**src/rtl/cpu_pkg.sv**
```systemverilog
// Shared CPU pipeline types: datapath widths and the write-back control bundle
// carried by the ID/EX, EX/MEM and MEM/WB registers.
package cpu_pkg;

  localparam int DATA_W = 32;
  localparam int REG_W  = 5;

  typedef struct packed {
    logic RegWrite;
    logic MemtoReg;
  } wb_ctrl_t;

endpackage

```
**src/rtl/pipe_reg.sv**
```systemverilog
// Generic pipeline register, 1-cycle latency, synchronous active-high clear to 0.
// Loads every cycle; no stall, no backpressure.
module pipe_reg #(
  parameter int WIDTH = 1
) (
  input  logic             clk,
  input  logic             rst,
  input  logic [WIDTH-1:0] d,
  output logic [WIDTH-1:0] q
);

  logic [WIDTH-1:0] q_q;
  logic [WIDTH-1:0] q_d;

  always_comb begin
    q_d = d;
    if (rst) q_d = '0;
  end

  always_ff @(posedge clk) begin
    q_q <= q_d;
  end

  assign q = q_q;

endmodule

```
**src/rtl/mem_wb.sv**
```systemverilog
// MEM/WB pipeline register: 1-cycle latency, loads every edge, no backpressure.
// MEM_WB_WBMUX_EN adds the write-back source mux as output wb_data.
module mem_wb #(
  parameter int DATA_W = cpu_pkg::DATA_W,
  parameter int REG_W  = cpu_pkg::REG_W
) (
  input  logic              RegWrite_in,
  input  logic              MemtoReg_in,
  input  logic [DATA_W-1:0] D_MEM_read_data_in,
  input  logic [DATA_W-1:0] D_MEM_read_addr_in,
  input  logic [REG_W-1:0]  EX_MEM_RegisterRd_in,
  input  logic              clk,
  input  logic              rst,
  output logic [DATA_W-1:0] D_MEM_read_data_out,
  output logic [DATA_W-1:0] D_MEM_read_addr_out,
  output logic [REG_W-1:0]  MEM_WB_RegisterRd_out,
  output logic              RegWrite_out,
  output logic              MemtoReg_out
`ifdef MEM_WB_WBMUX_EN
  ,
  output logic [DATA_W-1:0] wb_data
`endif
);

  import cpu_pkg::*;

  localparam int BUS_W = 2 * DATA_W + REG_W + $bits(wb_ctrl_t);

  wb_ctrl_t         ctrl_in;
  wb_ctrl_t         ctrl_out;
  logic [BUS_W-1:0] bus_in;
  logic [BUS_W-1:0] bus_out;

  assign ctrl_in.RegWrite = RegWrite_in;
  assign ctrl_in.MemtoReg = MemtoReg_in;

  assign bus_in = {ctrl_in, EX_MEM_RegisterRd_in, D_MEM_read_addr_in, D_MEM_read_data_in};

  // Single register over the whole bundle keeps all fields aligned to the same edge.
  pipe_reg #(
    .WIDTH(BUS_W)
  ) u_bus_reg (
    .clk(clk),
    .rst(rst),
    .d  (bus_in),
    .q  (bus_out)
  );

  assign {ctrl_out, MEM_WB_RegisterRd_out, D_MEM_read_addr_out, D_MEM_read_data_out} = bus_out;
  assign RegWrite_out = ctrl_out.RegWrite;
  assign MemtoReg_out = ctrl_out.MemtoReg;

`ifdef MEM_WB_WBMUX_EN
  assign wb_data = MemtoReg_out ? D_MEM_read_data_out : D_MEM_read_addr_out;
`endif

endmodule

```
**config.mk**
```make
export PLATFORM = asap7
export DESIGN_NAME = mem_wb
export DESIGN_NICKNAME = d
export VERILOG_FILES = /design/src/rtl/cpu_pkg.sv /design/src/rtl/pipe_reg.sv /design/src/rtl/mem_wb.sv
export SDC_FILE = /design/constraint.sdc
export NUM_CORES = 1
export LEC_CHECK = 0
export BUFFER_PORTS_ARGS = -buffer_cell BUFx3_ASAP7_75t_R
export CAP_MARGIN = 20
export CELL_PAD_IN_SITES_DETAIL_PLACEMENT = 1
export CELL_PAD_IN_SITES_GLOBAL_PLACEMENT = 1
export CORE_UTILIZATION = 26
export CORNER = BC
export CTS_CLUSTER_DIAMETER = 40
export CTS_CLUSTER_SIZE = 28
export DETAILED_ROUTE_END_ITERATION = 10
export PLACE_DENSITY_LB_ADDON = 0.1
export SYNTH_ARGS = -nofsm -noshare
export SYNTH_HDL_FRONTEND = slang
export SYNTH_SLANG_ARGS = --single-unit
```
**constraint.sdc**
```tcl
# times in ps, capacitances in fF
create_clock -name clk -period 90 [get_ports clk]
set_clock_uncertainty 20 [all_clocks]
set_input_delay 9 -clock clk [delete_from_list [all_inputs] [get_ports clk]]
set_output_delay 9 -clock clk [all_outputs]
set_load 2 [all_outputs]
```
# Yosys cells after proc, flatten, opt, wreduce, memory -nomap -nowiden
# Cells that the tools add are included.
# totals
output_inout_bits	71
ff_bits	71
in_bits	73
elab_cells	1

# Depth between registers and ports, before layout
# Gate-level depths: netlist (run 1).
# depth
ltp_word	0
ltp_mapped	3
mapped_depth_nobuf	2

# Worst setup path before layout (run 1)
# No wires, ideal clock.
# synth_timing
path_kind	input to register
startpoint	input rst
endpoint	register u_bus_reg.q_q[0] (netlist: u_bus_reg.q[0])
cell_stages	3
setup_slack_ps	6.9
arrival_time_ps	48.1
cell_sequence	INVx4 -> BUFx6f -> AND2x2
# synth_rtl
item	line	rtl
start, declared	mem_wb.sv:13	input logic rst,
end signal, assigned	pipe_reg.sv:21	q_q <= q_d;
end, declared	pipe_reg.sv:12	logic [WIDTH-1:0] q_q;
# No word-level cell between the ends.

# Worst setup path after layout (run 1)
# layout_timing
startpoint	register u_bus_reg.q_q[1] (netlist: u_bus_reg.q[1])
endpoint	output D_MEM_read_data_out[1]
# layout_rtl
item	line	rtl
end, declared	mem_wb.sv:14	output logic [DATA_W-1:0] D_MEM_read_data_out,
# No word-level cell between the ends.

==> metrics.txt, run 1 <==
status finished with violations; failing checks negative hold slack, negative setup slack; die height 13.00 µm; Placer Congestion 0.5054; number of post-CTS setup repair buffers 0; dpl hpwl 534.4 µm; WS Path Type reg -> out; Worst Max-Slew Pin Slew 29.06 ps; Ports 144; CP Capture Type output port; normalized max-slew margin 0.9092; Finished Layout Cells 672; Synth Net Count 294; syn avg cell area 0.1424 µm²; Initial Util 0.2659; Max Cap Viol 0; Die W 13.00 µm; final worst slack -44.71 ps; register bit total from synthesis 71; Final nets 660; # setup viols final 71; fmax 7423 MHz; M2 wire length 257 µm; antenna cell count 0; antenna viol nets, final 0; Tmin final 134.7 ps; Post-CTS Resized 0; top-area cell type share of the netlist area 0.6577; Buffers on Ports 143; GRT Overall Usage 0.05556; depth of the CTS H-tree 3; 1st-pass router iterations 2; largest area contributor in the netlist DFFHQNx1; CP max stage delay 38 ps; arrival time at the worst endpoint 106 ps; drt drc 0; Cells after Synth 221; clk root buf BUFx4; Final Hold Fails 70; asr flop ratio synth 0; first-pass GRT wire length 1.141 mm; die area 169.1 µm²; Synth Flop Type DFFHQNx1; Worst Path Buf+Inv 2; slowest CP cell DFFHQNx1; clock tree sinks 71; Routed WL 874 µm; P_leak 0.04065 µW; share of cells above drive strength 1 0.7601; area grow syn2layout 102.1%; fin area 63.61 µm²; vias in the first global route 2742; Ys Warns 1; Max clock buf depth 2; average wire per standard cell 1.301 µm; worst path required time 61 ps; Hold WC Path Type in -> reg; Iteration-0 DRC Markers 38; Seq/Total Area, Yosys 0.6577; drt via density 4.397; Power Dens Cells 44080 mW/mm²; M3 Wirelength 426 µm; Critical Path Source Type register; Placement Cell Area 45.74 µm²; M4 WL post-DR 99 µm; final-report max-slew violation count 0; dpl cells 440; grt ovf 0; CTS tree done; via count 2955; Core ar. 118.4 µm²; CTS buffer count 9; critical path's top delay family flip-flops; maximum fanout along the worst path 1; largest net degree at the start of global routing 26; Commonest cells post-synth DFFHQNx1, INVx1, AND2x2; cell row count 40; WHS -26.24 ps; CTS clk-pin slew, worst paths 16 ps; mapped cell area 31.48 µm²; post-synth cell types 6; Worst IR Drop VDD 0.01631 V; worst path cell trace INVx1, BUFx3; Tcrit/Tclk final 1.497; max reg flops 71; top post-synthesis cells by area DFFHQNx1, AND2x2, INVx1, BUFx6f, AND2x4; RSZ-0062 raised after global routing true
-- cells by family (layout without fill, tap and decap cells) --
kind of cell           after synthesis  after routing  synth area share
buffers and inverters               79            450            0.1339
DFF                                 71             71            0.6577
and+or+nand+nor                     71             71            0.2084
-- power by group --
| group | internal (µW) | switching [µW] |
|---|---|---|
| combinational | 382 | 180 |
| sequential | 1230 | 18.0 |
| clock | 580 | 419 |
| total | 2190 | 617 |
-- cell usage in the layout, fill, tap and decap left out, drive strengths merged --
cell type | synthesis | layout
AND2 | 71 | 71
BUF | 7 | 378
INV | 72 | 72
DFFHQN | 71 | 71
-- final cells by class --
cell class | instances | area, µm²
Clock buffer | 16 | 2.129
Fill cell | 923 | 54.78
Inverter | 72 | 3.193
Multi-Input combinational cell | 71 | 6.561
Sequential cell | 71 | 20.70
Tap cell | 80 | 2.333
Timing Repair Buffer | 362 | 28.69
-- metrics by stage --
step / total power [µW] / setup slack, ps / util / TNS, ps
final: 2804 / -44.71 / 0.5373 / -2999
after global routing: 2889 / -50.33 / 0.5373 / -3385
after CTS: 2714 / -45.60 / 0.4671 / -3142
after detailed placement: 1636 / -13.46 / 0.3863 / -820.7
after global placement: 1634 / -13.48 / 0.3863 / -839.8
after floorplan: 1440 / 6.927 / - / 0
-- tightest hold or removal path, delay by kind of cell --
kind          cells  cell delay, ps
simple gates      1              13
buf+inv           3              28
-- layer usage --
metal | vias to the layer above | track usage | share of wire
M1 | 1319 | - | -
M4 | 106 | 0.03948 | 0.11
M5 | 0 | 0.04770 | 0.10
M7 | - | 0 | 0
M3 | 171 | 0.1047 | 0.49
M2 | 1359 | 0.08612 | 0.29
M6 | 0 | 0 | 0
-- final timing paths --
path / start / to / cells after the start
worst min-delay path: rst / u_bus_reg.q[67]$_SDFF_PP0_ / 4
worst max-delay path: u_bus_reg.q[1]$_SDFF_PP0_ / D_MEM_read_data_out[1] / 2
-- repair_timing --
| action | 4_1_cts | 5_1_grt |
|---|---|---|
| hold endpoints to repair | 71 | 71 |
| setup endpoints to repair | 71 | 71 |
| hold buffers | 102 | 114 |
Power figures use the tool's default switching activity.
==> run 2, diff against run 1 <==
--- a/config.mk
+++ b/config.mk
@@ -5,7 +5,6 @@
 export SDC_FILE = /design/constraint.sdc
 export NUM_CORES = 1
 export LEC_CHECK = 0
-export BUFFER_PORTS_ARGS = -buffer_cell BUFx3_ASAP7_75t_R
 export CAP_MARGIN = 20
 export CELL_PAD_IN_SITES_DETAIL_PLACEMENT = 1
 export CELL_PAD_IN_SITES_GLOBAL_PLACEMENT = 1
@@ -14,6 +13,7 @@
 export CTS_CLUSTER_DIAMETER = 40
 export CTS_CLUSTER_SIZE = 28
 export DETAILED_ROUTE_END_ITERATION = 10
+export DONT_BUFFER_PORTS = 1
 export PLACE_DENSITY_LB_ADDON = 0.1
 export SYNTH_ARGS = -nofsm -noshare
 export SYNTH_HDL_FRONTEND = slang
==> constraint.sdc (replaced) <==
# times in ps, capacitances in fF
create_clock -name clk -period 130 [get_ports clk]
set_clock_uncertainty 20 [all_clocks]
set_input_delay 6.5 -clock clk [delete_from_list [all_inputs] [get_ports clk]]
set_output_delay 6.5 -clock clk [all_outputs]
set_load 2 [all_outputs]
==> run 2 against run 1 <==
Compared with the run above:
- the flow finishes with violations (negative hold slack)
- count of clock-buffer cells in the layout decreased by 1
- via count down 20%
- flip-flop and latch count stayed put
- total power decreased by 38%
- clock power down 37%
- die area stayed put
- wire length down 13%
- sequential power fell by 31%
- worst setup slack improved by 52 ps
- critical path type unchanged
- critical endpoint is now D_MEM_read_addr_out[6]
==> metrics.txt, run 2 (synthesized netlist as in run 1, its figures left out) <==
Final Util 0.4234 (-0.1139); Buffers on Ports 0 (-100%); vias in the first global route 2219 (-19%); worst path required time 104 ps (+42 ps); WHS -38.10 ps (-11.86 ps); drt via density 4.559 (+3.7%); drt drc 0 (unchanged); CP max stage delay 38 ps (about the same); share of cells above drive strength 1 0.6765 (-0.08360); CP Depth 1 (-1); Hold WC Path Type in -> reg; critical path's top delay family flip-flops; antenna cell count 0 (unchanged); commonest non-fill, non-tap cells in the layout BUFx2, INVx1, DFFHQNx1, AND2x2, BUFx4; Die W 13.00 µm (unchanged); via count 2366 (-20%); failing checks negative hold slack; switching share of power 0.2291 (+0.009176); Placement Cell Area 33.23 µm² (-27%); Critical Path Sink D_MEM_read_addr_out[6]; Post-CTS Resized 0 (unchanged); M2 wire length 219 µm (-15%); fmax 8173 MHz; WS Path Type reg -> out; status finished with violations; die height 13.00 µm (unchanged); Worst Max-Slew Pin Slew 33.11 ps (+4.052 ps); P_leak 0.03047 µW (-25%); average wire per standard cell 1.466 µm (+13%); antenna viol nets, final 0 (unchanged); die area 169.1 µm² (unchanged); Worst Path Buf+Inv 1 (-1); CTS buffer count 9 (unchanged); arrival time at the worst endpoint 96 ps (-10 ps); M3 Wirelength 350 µm (-18%); fin area 50.13 µm² (-21%); largest net degree at the start of global routing 23 (-12%); M4 WL post-DR 99 µm (unchanged); dpl hpwl 470.6 µm (-12%); Tcrit/Tclk final 0.9412; Max Cap Viol 0 (unchanged); RSZ-0062 raised after global routing false; Routed WL 761 µm (-13%); Worst IR Drop VDD 0.01461 V (-10%); area grow syn2layout 59.24%; Net Switching 398.2 µW (-35%); Final nets 507 (-23%); CTS clk-pin slew, worst paths 17 ps (about the same); final-report max-slew violation count 0 (unchanged); slowest CP cell DFFHQNx1; Crit. Startpoint u_bus_reg.q[38]$_SDFF_PP0_; maximum fanout along the worst path 1 (unchanged); Pint 1340 µW (-39%); Sequential Power Share 0.495 (+0.052); max reg flops 71 (unchanged); Tmin final 122.4 ps; Initial Util 0.2659 (unchanged); Core ar. 118.4 µm² (unchanged); Iteration-0 DRC Markers 12 (-68%); CTS tree done; Max clock buf depth 2 (unchanged); Power Dens Cells 34670 mW/mm² (-21%); 1st-pass router iterations 2 (unchanged); cell row count 40 (unchanged); first-pass GRT wire length 954 µm (-16%); normalized max-slew margin 0.8965 (-0.01266); clock power share 0.360 (+0.003); Placer Congestion 0.5141 (+1.7%); most common cell after layout, fill and taps aside BUFx2; Comb pwr share 0.144 (-0.056); Final Hold Fails 63 (-10%); clk root buf BUFx4; clock tree sinks 71 (unchanged); Critical Path Source Type register; CP Capture Type output port; Ports 144 (unchanged); # setup viols final 0 (-100%); depth of the CTS H-tree 3 (unchanged); grt ovf 0 (unchanged); GRT Overall Usage 0.04838 (-0.007177); final setup TNS 0 ps (+2999 ps); worst path cell trace INVx1
run 2: cell types whose count changed in the layout (fill, tap and decap cells not counted), sizes merged:
| cell | change |
|---|---|
| INV | +1 |
| BUF | -154 |
run 2: area by class of cell:
cell class	instances	area, µm²
Fill cell	804	68.26
Sequential cell	71	20.70
Timing Repair Buffer	209	15.45
Multi-Input combinational cell	71	6.561
Inverter	72	3.193
Tap cell	80	2.333
Clock buffer	15	1.808
Clock inverter	1	0.07290
run 2: how the worst min path moves through the flow:
stage / start / endpoint / slack [ps] / depth (start not counted)
final: D_MEM_read_data_in[18] / u_bus_reg.q[18]$_SDFF_PP0_ / -38 / 3
after global routing: D_MEM_read_addr_in[13] / u_bus_reg.q[45]$_SDFF_PP0_ / -42 / 3
after CTS: D_MEM_read_addr_in[18] / u_bus_reg.q[50]$_SDFF_PP0_ / -64 / 1
after detailed placement: D_MEM_read_data_in[6] / u_bus_reg.q[6]$_SDFF_PP0_ / -12 / 1
after global placement: D_MEM_read_data_in[4] / u_bus_reg.q[4]$_SDFF_PP0_ / -12 / 1
after floorplan: D_MEM_read_addr_in[5] / u_bus_reg.q[37]$_SDFF_PP0_ / -12 / 1
run 2: layer usage:
layer / global-route usage / up-vias / part of all wire
M5: 0.04894 / 2 / 0.12
M2: 0.06958 / 1084 / 0.29
M4: 0.04068 / 104 / 0.13
M1: - / 1013 / -
M6: 0 / 0 / 0
M7: 0 / - / 0
M3: 0.08531 / 163 / 0.46
run 2: power by group through the flow:
stage          combinational, µW  sequential [µW]  clock, µW
3_5_place_dp                 116              887          0
2_1_floorplan                112              885          0
6_report                     251              861        626
3_3_place_gp                 116              886          0
5_1_grt                      265              862        666
4_1_cts                      184              861        643
run 2: stage by stage:
| stage | total power (µW) | cells | setup WS (ps) |
|---|---|---|---|
| after detailed placement | 1002 | 297 | 32.52 |
| after CTS | 1687 | 415 | 4.853 |
| final | 1738 | 519 | 7.647 |
| after floorplan | 996.9 | 221 | 49.43 |
| after global routing | 1792 | 519 | 0.03237 |
| after global placement | 1002 | 297 | 31.84 |
run 2: repair_timing:
item,CTS,global route
hold endpoints to repair,71,71
setup buffers,0,0
hold buffers,102,104
